File: config.mk
export PLATFORM = ihp-sg13g2
export DESIGN_NAME = fft_stage_controller
export DESIGN_NICKNAME = d
export VERILOG_FILES = /design/src/rtl/fft_stage_controller.sv
export SDC_FILE = /design/constraint.sdc
export NUM_CORES = 1
export LEC_CHECK = 0
export BUFFER_PORTS_ARGS = -buffer_cell sg13g2_buf_1
export CORE_MARGIN = 35
export CORE_UTILIZATION = 50
export DETAILED_ROUTE_END_ITERATION = 10
export PLACE_DENSITY = 0.77
export SLEW_MARGIN = 20
export SYNTH_ARGS = -nofsm -noshare
export SYNTH_HDL_FRONTEND = slang
export SYNTH_SLANG_ARGS = --single-unit
File: constraint.sdc
create_clock -name clk -period 1.5 [get_ports clk]
set_input_delay 0.15 -clock clk [delete_from_list [all_inputs] [get_ports clk]]
set_output_delay 0.15 -clock clk [all_outputs]
set_load 0.02 [all_outputs]
File: src/rtl/fft_stage_controller.sv
// Address sequencer for an in-place radix-2 DIT FFT: walks every stage, issues
// butterfly read/twiddle addresses and replays them as write-backs after the datapath latency.
module fft_stage_controller #(
  parameter int N_LOG2     = 4,
  parameter int RD_LATENCY = 1,
  parameter int BF_LATENCY = 3
) (
  input  logic              clk,
  input  logic              rst,
  input  logic              i_start,
  output logic              o_busy,
  output logic              o_done,
  output logic [N_LOG2-1:0] o_stage,
  output logic              o_rd_en,
  output logic [N_LOG2-1:0] o_rd_addr_a,
  output logic [N_LOG2-1:0] o_rd_addr_b,
  output logic [N_LOG2-2:0] o_tw_addr,
  output logic              o_wr_en,
  output logic [N_LOG2-1:0] o_wr_addr_a,
  output logic [N_LOG2-1:0] o_wr_addr_b
);

  localparam int PIPE  = RD_LATENCY + BF_LATENCY;
  localparam int CNT_W = $clog2(PIPE + 1);

  localparam logic [N_LOG2-1:0] STAGE_ONE  = N_LOG2'(1);
  localparam logic [N_LOG2-1:0] STAGE_LAST = N_LOG2'(N_LOG2 - 1);
  localparam logic [N_LOG2-2:0] J_ONE      = (N_LOG2 - 1)'(1);
  localparam logic [N_LOG2-2:0] J_LAST     = '1;
  localparam logic [CNT_W-1:0]  CNT_ONE    = CNT_W'(1);
  localparam logic [CNT_W-1:0]  CNT_LAST   = CNT_W'(PIPE - 1);

  typedef enum logic [1:0] {IDLE, RUN, DRAIN, DONE} state_t;

  state_t            state_q, state_d;
  logic [N_LOG2-1:0] stage_q, stage_d;
  logic [N_LOG2-2:0] j_q, j_d;
  logic [CNT_W-1:0]  cnt_q, cnt_d;

  logic              pipe_en_q [PIPE];
  logic [N_LOG2-1:0] pipe_a_q  [PIPE];
  logic [N_LOG2-1:0] pipe_b_q  [PIPE];

  // Butterfly j of stage s pairs a with a + 2^s, where a has a zero at bit s.
  function automatic logic [N_LOG2-1:0] calcA(input logic [N_LOG2-1:0] s,
                                              input logic [N_LOG2-2:0] j);
    logic [N_LOG2-1:0] jx, half, pos, grp;
    jx   = {1'b0, j};
    half = STAGE_ONE << s;
    pos  = jx & (half - STAGE_ONE);
    grp  = jx >> s;
    return (grp << (s + STAGE_ONE)) | pos;
  endfunction

  function automatic logic [N_LOG2-2:0] calcTw(input logic [N_LOG2-1:0] s,
                                               input logic [N_LOG2-2:0] j);
    logic [N_LOG2-1:0] jx, pos, tw;
    jx  = {1'b0, j};
    pos = jx & ((STAGE_ONE << s) - STAGE_ONE);
    tw  = pos << (STAGE_LAST - s);
    return tw[N_LOG2-2:0];
  endfunction

  always_comb begin
    state_d = state_q;
    stage_d = stage_q;
    j_d     = j_q;
    cnt_d   = cnt_q;
    unique case (state_q)
      IDLE: begin
        stage_d = '0;
        j_d     = '0;
        cnt_d   = '0;
        if (i_start) state_d = RUN;
      end
      RUN: begin
        if (j_q == J_LAST) begin
          state_d = DRAIN;
          cnt_d   = '0;
        end else begin
          j_d = j_q + J_ONE;
        end
      end
      DRAIN: begin
        if (cnt_q == CNT_LAST) begin
          if (stage_q == STAGE_LAST) begin
            state_d = DONE;
          end else begin
            state_d = RUN;
            stage_d = stage_q + STAGE_ONE;
            j_d     = '0;
          end
        end else begin
          cnt_d = cnt_q + CNT_ONE;
        end
      end
      DONE: begin
        state_d = IDLE;
        stage_d = '0;
      end
      default: state_d = IDLE;
    endcase
  end

  // Outputs are registered from next-state values so they line up with the state they describe.
  always_ff @(posedge clk or posedge rst) begin
    if (rst) begin
      state_q     <= IDLE;
      stage_q     <= '0;
      j_q         <= '0;
      cnt_q       <= '0;
      o_busy      <= 1'b0;
      o_done      <= 1'b0;
      o_rd_en     <= 1'b0;
      o_rd_addr_a <= '0;
      o_rd_addr_b <= '0;
      o_tw_addr   <= '0;
      for (int i = 0; i < PIPE; i++) begin
        pipe_en_q[i] <= 1'b0;
        pipe_a_q[i]  <= '0;
        pipe_b_q[i]  <= '0;
      end
    end else begin
      state_q <= state_d;
      stage_q <= stage_d;
      j_q     <= j_d;
      cnt_q   <= cnt_d;
      o_busy  <= (state_d != IDLE);
      o_done  <= (state_d == DONE);
      o_rd_en <= (state_d == RUN);
      if (state_d == RUN) begin
        o_rd_addr_a <= calcA(stage_d, j_d);
        o_rd_addr_b <= calcA(stage_d, j_d) + (STAGE_ONE << stage_d);
        o_tw_addr   <= calcTw(stage_d, j_d);
      end else begin
        o_rd_addr_a <= '0;
        o_rd_addr_b <= '0;
        o_tw_addr   <= '0;
      end
      pipe_en_q[0] <= o_rd_en;
      pipe_a_q[0]  <= o_rd_addr_a;
      pipe_b_q[0]  <= o_rd_addr_b;
      for (int i = 1; i < PIPE; i++) begin
        pipe_en_q[i] <= pipe_en_q[i-1];
        pipe_a_q[i]  <= pipe_a_q[i-1];
        pipe_b_q[i]  <= pipe_b_q[i-1];
      end
    end
  end

  assign o_stage     = stage_q;
  assign o_wr_en     = pipe_en_q[PIPE-1];
  assign o_wr_addr_a = pipe_a_q[PIPE-1];
  assign o_wr_addr_b = pipe_b_q[PIPE-1];

endmodule

==> results of run 1 <==
[worst min path at each step]
stage | endpoint | slack [ps] | depth (start not counted)
2_1_floorplan | o_wr_addr_a[0]$_DFF_PP0_ | 180 | 0
5_1_grt | o_done$_DFF_PP0_ | 120 | 2
6_report | o_done$_DFF_PP0_ | 100 | 2
3_3_place_gp | o_wr_addr_a[1]$_DFF_PP0_ | 180 | 0
3_5_place_dp | o_wr_addr_b[0]$_DFF_PP0_ | 180 | 0
4_1_cts | o_done$_DFF_PP0_ | 100 | 2
[power breakdown]
group | total, mW | internal, mW | switching, mW
logic | 0.0321 | 0.00677 | 0.0253
registers | 2.22 | 2.22 | 0
clock network | 1.23 | 0.804 | 0.425
[through the flow]
step	power (mW)	area (sq um)	hold slack [ps]	util, %	std cells
floorplan	2.268	4139	183.6	-	180
global placement	2.276	4356	183.7	55.23	214
detailed placement	2.276	4356	184.2	55.23	214
CTS	3.515	4759	102.8	60.34	233
global route	3.580	4759	122.1	60.34	233
finish	3.485	4759	103.6	60.34	233
[cell usage in the layout (no fill, tap or decap), types with 2 or more instances in the layout]
cell type,n
a22oi_1,5
or2_1,3
nand2_1,10
nor2b_2,2
nand2b_1,2
and2_1,5
mux2_1,2
nand3_1,6
buf_8,16
nor2_1,11
a221oi_1,6
nor2b_1,3
a21oi_1,11
inv_1,17
nor3_1,5
dfrbpq_1,62
o21ai_1,7
a21o_1,3
nand3b_1,4
buf_1,46
[registers in the layout, indices dropped and copies added, names as in the netlist, 2 cells and up]
register,flops
pipe_en_q,3
o_tw_addr,3
cnt_q,3
o_stage,4
o_rd_addr_b,4
o_rd_addr_a,4
state_q,2
j_q,3
o_wr_addr_a,4
pipe_b_q,12
o_wr_addr_b,4
pipe_a_q,12
[cell families after synthesis]
logic type,after synthesis
flip-flops,62
AND/OR/NAND/NOR,56
XOR/XNOR,1
AO/OA/AOI/OAI,32
buffers and inverters,27
multiplexers,2
[worst reg2reg max path: stages (launching register included)]
cell,delay [ps]
dfrbpq_1,210
nand3b_1,180
or3_1,180
a221oi_1,250
nor2b_2,250
or2_1,120
a21oi_1,60
[per-layer routing]
layer | global-route usage [%] | up-vias | wire length, um | part of all wire [%]
Metal1 | - | 761 | - | -
Metal2 | 8.096 | 596 | 3170 | 54
Metal3 | 5.564 | 12 | 2641 | 45
Metal4 | 0 | 0 | 58 | 0.99
Metal5 | 0 | - | 0 | 0
[cell type report]
cell class / instances / share of cell area, %
timing repair buffer: 46 / 7.015
sequential: 62 / 63.82
clock buffer: 17 / 8.235
multi-input combinational: 91 / 18.99
inverter: 15 / 1.716
clock inverter: 2 / 0.2287
==> summary.md, run 1 <==
| Metric | Value |
|---|---|
| Area share of the largest cell type after synthesis | between 70% and 80% |
| FILL cells | about 380 |
| Number of clock buffers inserted by TritonCTS | 17 |
| Reported leakage power | 225.9 nW |
| Cells after synthesis | 180 |
| Most frequent cell after synthesis | dfrbpq_1 |
| Cell variety after synth | 26 |
| Drt first-iter violations | between 70 and 80 |
| Die outline width | about 160 um |
| Clock insertion delay at the later pin of the skew report | 320 ps |
| Required time worst endpoint | ~1700 ps |
| Post-cts resize count | 0 |
| Sequential-to-total area share from yosys stat | around 73% |
| Area share of and/or/nand/nor cells after synthesis | approximately 12% |
| Cell type with the highest aggregate area in the netlist | dfrbpq_1 |
| Status | finished, violations left |
| R2R Setup Slk | 140 ps |
| CTS tree | built |
| Max Slew Vio Count | 0 |
| Share of the synthesized area in compound gates (AO/OA/AOI/OAI) | between 8 and 9% |
| Hold Buf Count CTS | 0 |
| Launching instance or port of the critical path | cnt_q[0]$_DFFE_PP0P_ |
| IO Count | 30 |
| Setup Buffers After CTS | 0 |
| Max-fanout violation count | 1 |
| Vias in the first global route | 1,381 |
| Kind of start point of the critical path | flop |
| Timing-limited maximum frequency | 734.7 MHz |
| Total detailed-routing wirelength | 5870 um |
| Share of the clock period used by the worst path | 90.74% |
| Post-synthesis area per instance | approximately 23 sq um |
| Number of input and output port buffers inserted | 29 |
| Detailed Place HPWL | between 4000 and 5000 um |
| Setup total negative slack | 0 ps |
| Final ANT Viol Nets | 0 |
| Cell with the biggest individual delay on the critical path | a221oi_1 |
| Global placer's final weighted congestion | ~0.48 |
| Count of state elements after synthesis | 62 |
| Area used by sequential logic in the layout | roughly 0.003 sq mm |
| Logic depth of the worst path, buffers included | 6 |
| Post-CTS clock slew at the launch and capture registers of the worst setup and hold paths | 30 ps |
| Remaining global-route overflow | 0 |
| Startpoint of the lowest-slack register-to-register path | cnt_q[0]$_DFFE_PP0P_ |
| Main combinational cell family by area after synthesis | simple AND/OR/NAND/NOR gates |
| Worst relative slew slack | 85.95% |
| Cells along the critical path | nand3b_1, or3_1, a221oi_1, nor2b_2, or2_1, a21oi_1 |
| Dominant synthesized flop cell | dfrbpq_1 |
| Pin count of the biggest net entering global routing | 17 |
| Area growth, synth to finish | 14.99% |
| Crit-path max FO | 7 |
| Critical register-to-register path endpoint | o_rd_addr_b[1]$_DFF_PP0_ |
| Data arrival, critical path | 1560 ps |
| Initial antenna violation count | 0 |
| Buffer and inverter count on the worst path | 0 |
| Unrepaired setup endpoints after global routing | no |
| Final Skew | 2.699 ps |
| End point of the critical path | o_rd_addr_b[1]$_DFF_PP0_ |
| Max Cap Violations | 0 |
| Chip height | 161.0 um |
| Average routed wire per standard cell | 25.19 um |
| Power density over the cells | 732.2 mW/mm^2 |
| Buffers from clock root to sink, at most | 2 |
| Actual transition at the worst max-transition pin | 352.3 ps |
| Total of endpoints with negative setup slack in the final report | 0 |
| Share of cells above drive strength 1 | roughly 9% |
| Iteration count of the initial detailed-routing pass | 4 |
| Total via count in the routed design | 1,369 |
| # H-tree levels | 4 |
| Initial core utilization | 52.47% |
| Minimum period implied by the final worst setup slack | 1361 ps |
| Setup Slack @ Placement | 153.2 ps |
| Hold Vio Cnt, Final | 0 |
| Number of sinks driven by the clock tree | 62 |
| Post-route setup slack | 138.9 ps |
| Final antenna diode count | 0 |
| Multi-input logic area | 903.6 sq um |
| Residual DRC count | 0 |
| Via/cell ratio | 5.876 |
| NumNets Final | 236 |
| Clock root cell | buf_4 |
| Xor and xnor fraction of the mapped netlist area | less than 1% |
| Largest stage delay on the critical path | approximately 250 ps |
| Cell Area, Synth | 0.004139 sq mm |
| Path type of the worst setup path | flop to flop |
| Die outline area | 0.02591 sq mm |
| Violations in the final reports | max-fanout violations |
| Area contributors post-synth | dfrbpq_1, a21oi_1, a221oi_1, inv_1, nor2_1 |
| Cell family with the largest share of critical-path delay | simple AND/OR/NAND/NOR gates |
| Total number of tap cells | 0 |
| Worst reg-to-reg path cell count | 6 |
| Path category of the worst min-delay check | primary input to asynchronous set/reset pin |
| GRT Util Overall | about 3.4% |
| Yosys warnings | 1 |
| Placement row count | 23 |
| Mux cell area share after synthesis | 0.8768% |
| Peak supply drop | 6397 uV |
| Critical Path End Type | flop |
| Global-route wire length before repair | ~9400 um |
| Core ar. | 0.007887 sq mm |
| Leading cell types by count after synthesis | dfrbpq_1, inv_1, a21oi_1, nor2_1, nand2_1 |
| Post-Syn Nets | 183 |
(Power assumes the default switching activity.)
==> run 2: changes to the inputs <==
--- a/config.mk
+++ b/config.mk
@@ -6,11 +6,12 @@
 export NUM_CORES = 1
 export LEC_CHECK = 0
 export BUFFER_PORTS_ARGS = -buffer_cell sg13g2_buf_1
+export CORE_ASPECT_RATIO = 0.5
 export CORE_MARGIN = 35
 export CORE_UTILIZATION = 50
 export DETAILED_ROUTE_END_ITERATION = 10
 export PLACE_DENSITY = 0.77
-export SLEW_MARGIN = 20
+export SLEW_MARGIN = 10
 export SYNTH_ARGS = -nofsm -noshare
 export SYNTH_HDL_FRONTEND = slang
 export SYNTH_SLANG_ARGS = --single-unit
==> run 2 against run 1 <==
Against the previous run: the flow still finishes with violations (max-fanout violations); final cell count unchanged; clock power about the same; design area up 0.23%; fmax down 0.66%; via count up 2.0%; wire length down 1.3%; critical path type unchanged; critical endpoint is now o_tw_addr[2]$_DFF_PP0_; largest cell class unchanged; sequential power about the same; non-clock buffer count unchanged; clock skew down 0.60 ps.
==> summary.md, run 2 (synthesis gave the netlist of run 1 again) <==
| Metric | Value |
|---|---|
| Number of sinks driven by the clock tree | 62 |
| Power share of the combinational group | 1.0% |
| Timing-limited maximum frequency | between 700 and 800 MHz |
| Actual transition at the worst max-transition pin | 365.3 ps |
| Hold Buf Count CTS | 0 |
| Max-fanout violation count | 1 |
| Max Slew Vio Count | 0 |
| Total detailed-routing wirelength | 5793 um |
| Number of clock buffers inserted by TritonCTS | 17 |
| Sw power | 437.3 uW |
| Internal power consumption | 3.036 mW |
| Average routed wire per standard cell | 24.86 um |
| Remaining global-route overflow | 0 |
| Reported leakage power | ~210 nW |
| Path category of the worst min-delay check | primary input to asynchronous set/reset pin |
| Required time worst endpoint | 1690 ps |
| Violations in the final reports | max-fanout violations |
| Die outline width | 198.7 um |
| Total number of tap cells | 0 |
| Placement row count | 16 |
| Registers with the highest flip-flop counts | pipe_a_q: 12 flops, pipe_b_q: 12 flops |
| Global-route wire length before repair | between 8000 and 9000 um |
| GRT Util Overall | 3.055% |
| Chip height | 134.3 um |
| Commonest cells after routing, fill and taps aside | dfrbpq_1, buf_1, inv_1, buf_8 |
| NumNets Final | 236 |
| Switching power share of the total | 12.59% |
| FILL cells | between 300 and 400 |
| IO Count | 30 |
| Initial core utilization | 53.39% |
| Share of cells above drive strength 1 | 10.30% |
| Launching instance or port of the critical path | cnt_q[1]$_DFFE_PP0P_ |
| Crit-path max FO | 8 |
| CTS tree | built |
| Critical Path End Type | flop |
| Clock share of power | 35.0% |
| Post-route setup slack | 129.9 ps |
| Power density over the cells | 728.1 mW/mm^2 |
| Max Cap Violations | 0 |
| Data arrival, critical path | around 1600 ps |
| Pin count of the biggest net entering global routing | 17 |
| Worst reg-to-reg path cell count | 8 |
| Share of the clock period used by the worst path | 91.34% |
| Iteration count of the initial detailed-routing pass | 4 |
| Core ar. | 0.007751 sq mm |
| Post-cts resize count | 0 |
| Path type of the worst setup path | flop to flop |
| Peak supply drop | 3527 uV |
| Final ANT Viol Nets | 0 |
| Setup Slack @ Placement | 120.3 ps |
| Buffers from clock root to sink, at most | 2 |
| Die outline area | ~0.027 sq mm |
| Initial antenna violation count | 0 |
| Vias in the first global route | 1,403 |
| Critical register-to-register path endpoint | o_tw_addr[2]$_DFF_PP0_ |
| Via/cell ratio | 5.991 |
| Clock root cell | buf_4 |
| Setup Buffers After CTS | 0 |
| Startpoint of the lowest-slack register-to-register path | cnt_q[1]$_DFFE_PP0P_ |
| Final Skew | 2.102 ps |
| Clock insertion delay at the later pin of the skew report | 320 ps |
| Global placer's final weighted congestion | 0.4815 |
| Status | finished, violations left |
| Area growth, synth to finish | 15.26% |
| Setup total negative slack | 0 ps |
| Detailed Place HPWL | around 4400 um |
| Worst relative slew slack | 85.43% |
| Kind of start point of the critical path | flop |
| Final antenna diode count | 0 |
| Post-CTS clock slew at the launch and capture registers of the worst setup and hold paths | 30 ps |
| Hold Vio Cnt, Final | 0 |
| Total of endpoints with negative setup slack in the final report | 0 |
| R2R Setup Slk | 130 ps |
| Residual DRC count | 0 |
| Leading cell type in the layout, fill and taps excluded | dfrbpq_1 |
| # H-tree levels | 4 |
| Total via count in the routed design | 1,396 |
| Fraction of power consumed by sequential logic | 64.0% |
| Drt first-iter violations | 74 |
| Number of input and output port buffers inserted | 29 |
| Minimum period implied by the final worst setup slack | 1370 ps |
| Unrepaired setup endpoints after global routing | no |
[run 2: cell count changes in the layout (fill, tap and decap cells not counted)]
cell and change:
buf_1 -3, buf_4 +1, buf_2 +2
[run 2: how the worst max path moves through the flow]
stage                                     to  slack [ps]
finish                o_tw_addr[2]$_DFF_PP0_         130
floorplan               cnt_q[0]$_DFFE_PP0P_          50
global placement    o_rd_addr_b[1]$_DFF_PP0_         190
detailed placement  o_rd_addr_a[1]$_DFF_PP0_         120
CTS                 o_rd_addr_b[1]$_DFF_PP0_         110
global route          o_tw_addr[2]$_DFF_PP0_          50
[run 2: final cells by class]
type	instances	area, sq um	share of cell area, %
flip-flops and latches	62	3037	63.67
multi-input cells	91	903.6	18.94
clock buffers	17	391.9	8.216
repair buffers	46	344.7	7.227
inverters	15	81.65	1.712
clock inverters	2	10.89	0.2282
[run 2: metal layers]
metal | up-vias | global-route usage, % | wire, um
Metal1 | 759 | - | -
Metal3 | 16 | 4.915 | 2468
Metal5 | - | 0 | 0
Metal4 | 0 | 0 | 94
Metal2 | 621 | 7.601 | 3230
[run 2: power by group through the flow]
| stage | Sequential [mW] | Combinational (mW) | Clock [mW] |
|---|---|---|---|
| 2_1_floorplan | 2.25 | 0.0213 | 0 |
| 3_3_place_gp | 2.24 | 0.0333 | 0 |
| 3_5_place_dp | 2.24 | 0.0340 | 0 |
| 4_1_cts | 2.22 | 0.0345 | 1.24 |
| 5_1_grt | 2.22 | 0.0378 | 1.30 |
| 6_report | 2.22 | 0.0336 | 1.22 |
[run 2: through the flow]
step           power [mW]  area (sq um)  instances  hold WS, ps  util [%]
2_1_floorplan       2.268          4139        180        183.6         -
3_3_place_gp        2.277          4358        213        183.8     56.23
3_5_place_dp        2.278          4358        213        184.2     56.23
4_1_cts             3.502          4761        232        157.2     61.42
5_1_grt             3.563          4770        233        187.9     61.54
6_report            3.473          4770        233        164.2     61.54
[run 2: critical path: stages (launching register included)]
cell      delay (ps)
dfrbpq_1         210
nand3b_1         190
buf_1            190
nor4_1           160
a221oi_1          80
buf_2            120
mux2_1           140
nand2_1           60
a21oi_1           90
==> run 3: changes to the inputs <==
--- a/config.mk
+++ b/config.mk
@@ -5,7 +5,7 @@
 export SDC_FILE = /design/constraint.sdc
 export NUM_CORES = 1
 export LEC_CHECK = 0
-export BUFFER_PORTS_ARGS = -buffer_cell sg13g2_buf_1
+export BUFFER_PORTS_ARGS = -buffer_cell sg13g2_buf_4
 export CORE_ASPECT_RATIO = 0.5
 export CORE_MARGIN = 35
 export CORE_UTILIZATION = 50
==> constraint.sdc (replaced) <==
create_clock -name clk -period 1.5 [get_ports clk]
set_input_delay 0.225 -clock clk [delete_from_list [all_inputs] [get_ports clk]]
set_output_delay 0.225 -clock clk [all_outputs]
set_load 0.02 [all_outputs]
==> run 3 against run 2 <==
Against the previous run: the run still ends with max-fanout violations unresolved; critical path depth down 2; clock skew about the same; clock power about the same; sequential cell count unchanged; via count down 2.7%; utilization up 2.7 points; non-clock buffer count up 1; worst setup slack worse by 21 ps; largest power group unchanged.
==> summary.md, run 3 (synthesis gave the netlist of run 1 again) <==
| Metric | Value |
|---|---|
| Status | finished, violations left |
| Violations in the final reports | max-fanout violations |
| Crit-path max FO | 7 |
| Initial core utilization | a little over half |
| Post-layout instance area | 0.004981 sq mm |
| Placement row count | 16 |
| Area growth, synth to finish | 20.34% |
| Number of clock buffers inserted by TritonCTS | 17 |
| FILL cells | 332 |
| Global-route wire length before repair | about 9000 um |
| Pin count of the biggest net entering global routing | 17 |
| Metal4 Routed Length | 88 um |
| Chip height | 134.3 um |
| Hold Vio Cnt, Final | 0 |
| Leading cell type in the layout, fill and taps excluded | dfrbpq_1 |
| Drt first-iter violations | 42 |
| Average routed wire per standard cell | 24.77 um |
| Non-filler cells in the finished layout | 234 |
| Post-DP Area | 0.004578 sq mm |
| Startpoint of the lowest-slack register-to-register path | cnt_q[0]$_DFFE_PP0P_ |
| Share of cells above drive strength 1 | 22.22% |
| Setup total negative slack | 0 ps |
| Path type of the worst setup path | flop to flop |
| Worst relative slew slack | between 80 and 90% |
| Required time worst endpoint | roughly 1700 ps |
| Total via count in the routed design | ~1.4k |
| Remaining global-route overflow | 0 |
| Hold Buf Count CTS | 0 |
| Iteration count of the initial detailed-routing pass | 4 |
| Unrepaired setup endpoints after global routing | no |
| Path category of the worst min-delay check | primary input to asynchronous set/reset pin |
| Detailed Place HPWL | 4471 um |
| Via/cell ratio | 5.803 |
| Commonest cells after routing, fill and taps aside | dfrbpq_1, buf_4, buf_1, inv_1, buf_8 |
| Buffers from clock root to sink, at most | 2 |
| Cells along the critical path | nand3b_1, or3_1, a221oi_1, nor2b_2, or2_1, a21oi_1 |
| Max Slew Vio Count | 0 |
| Post-cts resize count | 0 |
| Total chip power | 3.481 mW |
| Final antenna diode count | 0 |
| Number of sinks driven by the clock tree | 62 |
| Clock insertion delay at the later pin of the skew report | between 300 and 400 ps |
| Number of input and output port buffers inserted | 29 |
| Registers with the highest flip-flop counts | pipe_a_q: 12 flops, pipe_b_q: 12 flops |
| Power density over the cells | 699.0 mW/mm^2 |
| Total of endpoints with negative setup slack in the final report | 0 |
| Total number of tap cells | 0 |
| Residual DRC count | 0 |
| NumNets Final | around 240 |
| Timing-limited maximum frequency | 718.6 MHz |
| Post-route setup slack | 108.5 ps |
| Reported leakage power | 216.1 nW |
| Routed length on Metal2 | 3312 um |
| IO Count | 30 |
| Initial antenna violation count | 0 |
| CTS tree | built |
| Total detailed-routing wirelength | slightly below 6000 um |
| Data arrival, critical path | 1590 ps |
| Post-CTS clock slew at the launch and capture registers of the worst setup and hold paths | 30 ps |
| Cell Count Post-Placement | 215 |
| Max-fanout violation count | 1 |
| # H-tree levels | 4 |
| Largest stage delay on the critical path | 250 ps |
| Clock root cell | buf_4 |
| Die outline area | 0.02669 sq mm |
| Actual transition at the worst max-transition pin | 351.7 ps |
| Core ar. | 0.007751 sq mm |
| Critical Path End Type | flop |
| Die outline width | 198.7 um |
| Final Skew | ~2.3 ps |
| Setup Slack @ Placement | 120.6 ps |
| Metal3 routed wirelength | 2396 um |
| Vias in the first global route | around 1.3k |
| Kind of start point of the critical path | flop |
| GRT Util Overall | 3.080% |
| Cell with the biggest individual delay on the critical path | a221oi_1 |
| Share of the clock period used by the worst path | 92.77% |
| Peak supply drop | 3474 uV |
| Minimum period implied by the final worst setup slack | 1392 ps |
| Launching instance or port of the critical path | cnt_q[0]$_DFFE_PP0P_ |
| Max Cap Violations | 0 |
| Global placer's final weighted congestion | 0.4819 |
| Setup Buffers After CTS | 0 |
| Final ANT Viol Nets | 0 |
## run 3: changes by cell type in the layout (fill, tap and decap cells not counted)
cell	previous run	this run
inv_2	0	1
buf_2	2	1
buf_1	43	17
buf_4	2	30
inv_1	17	16
## run 3: routing by layer
| metal | part of all wire [%] | up-vias | GRT usage [%] |
|---|---|---|---|
| Metal3 | 41 | 24 | 4.772 |
| Metal2 | 57 | 572 | 7.898 |
| Metal1 | - | 762 | - |
| Metal5 | 0 | - | 0 |
| Metal4 | 1.5 | 0 | 0 |
## run 3: worst max-delay path: cells and delay by family, from the launching register on
kind | cells | cell delay [ps]
AO/OA/AOI/OAI | 2 | 310
flip-flops | 1 | 210
AND/OR/NAND/NOR | 4 | 760
## run 3: path summary, 6_finish.rpt
check | to | cells after the start | slack (ps)
max | o_rd_addr_a[1]$_DFF_PP0_ | 6 | 110
min reg2reg | pipe_b_q[9]$_DFF_PP0_ | 0 | 190
max in group asynchronous | o_tw_addr[2]$_DFF_PP0_ | 4 | 910
min in group clk | pipe_b_q[9]$_DFF_PP0_ | 0 | 190
max reg2reg | o_rd_addr_a[1]$_DFF_PP0_ | 6 | 110
min | o_wr_addr_a[3]$_DFF_PP0_ | 2 | 130
## run 3: per-stage QoR
stage / hold slack (ps) / utilization, %
after floorplan: 183.6 / -
after global placement: 183.9 / 59.06
after detailed placement: 184.2 / 59.06
after CTS: 124.9 / 64.26
final: 133.2 / 64.26
after global routing: 116.8 / 64.26
## run 3: area by class of cell
class / count / area (sq um) / share of cell area (%)
multi-input cells: 91 / 903.6 / 18.14
clock inverters: 2 / 10.89 / 0.2186
repair buffers: 47 / 553.4 / 11.11
clock buffers: 17 / 391.9 / 7.869
flip-flops and latches: 62 / 3037 / 60.98
inverters: 15 / 83.46 / 1.676
## run 3: report_power, final
| part | total, mW | internal [mW] | switching (mW) |
|---|---|---|---|
| Clock | 1.22 | 0.803 | 0.419 |
| Sequential | 2.22 | 2.22 | 0 |
| Combinational | 0.0349 | 0.00955 | 0.0253 |
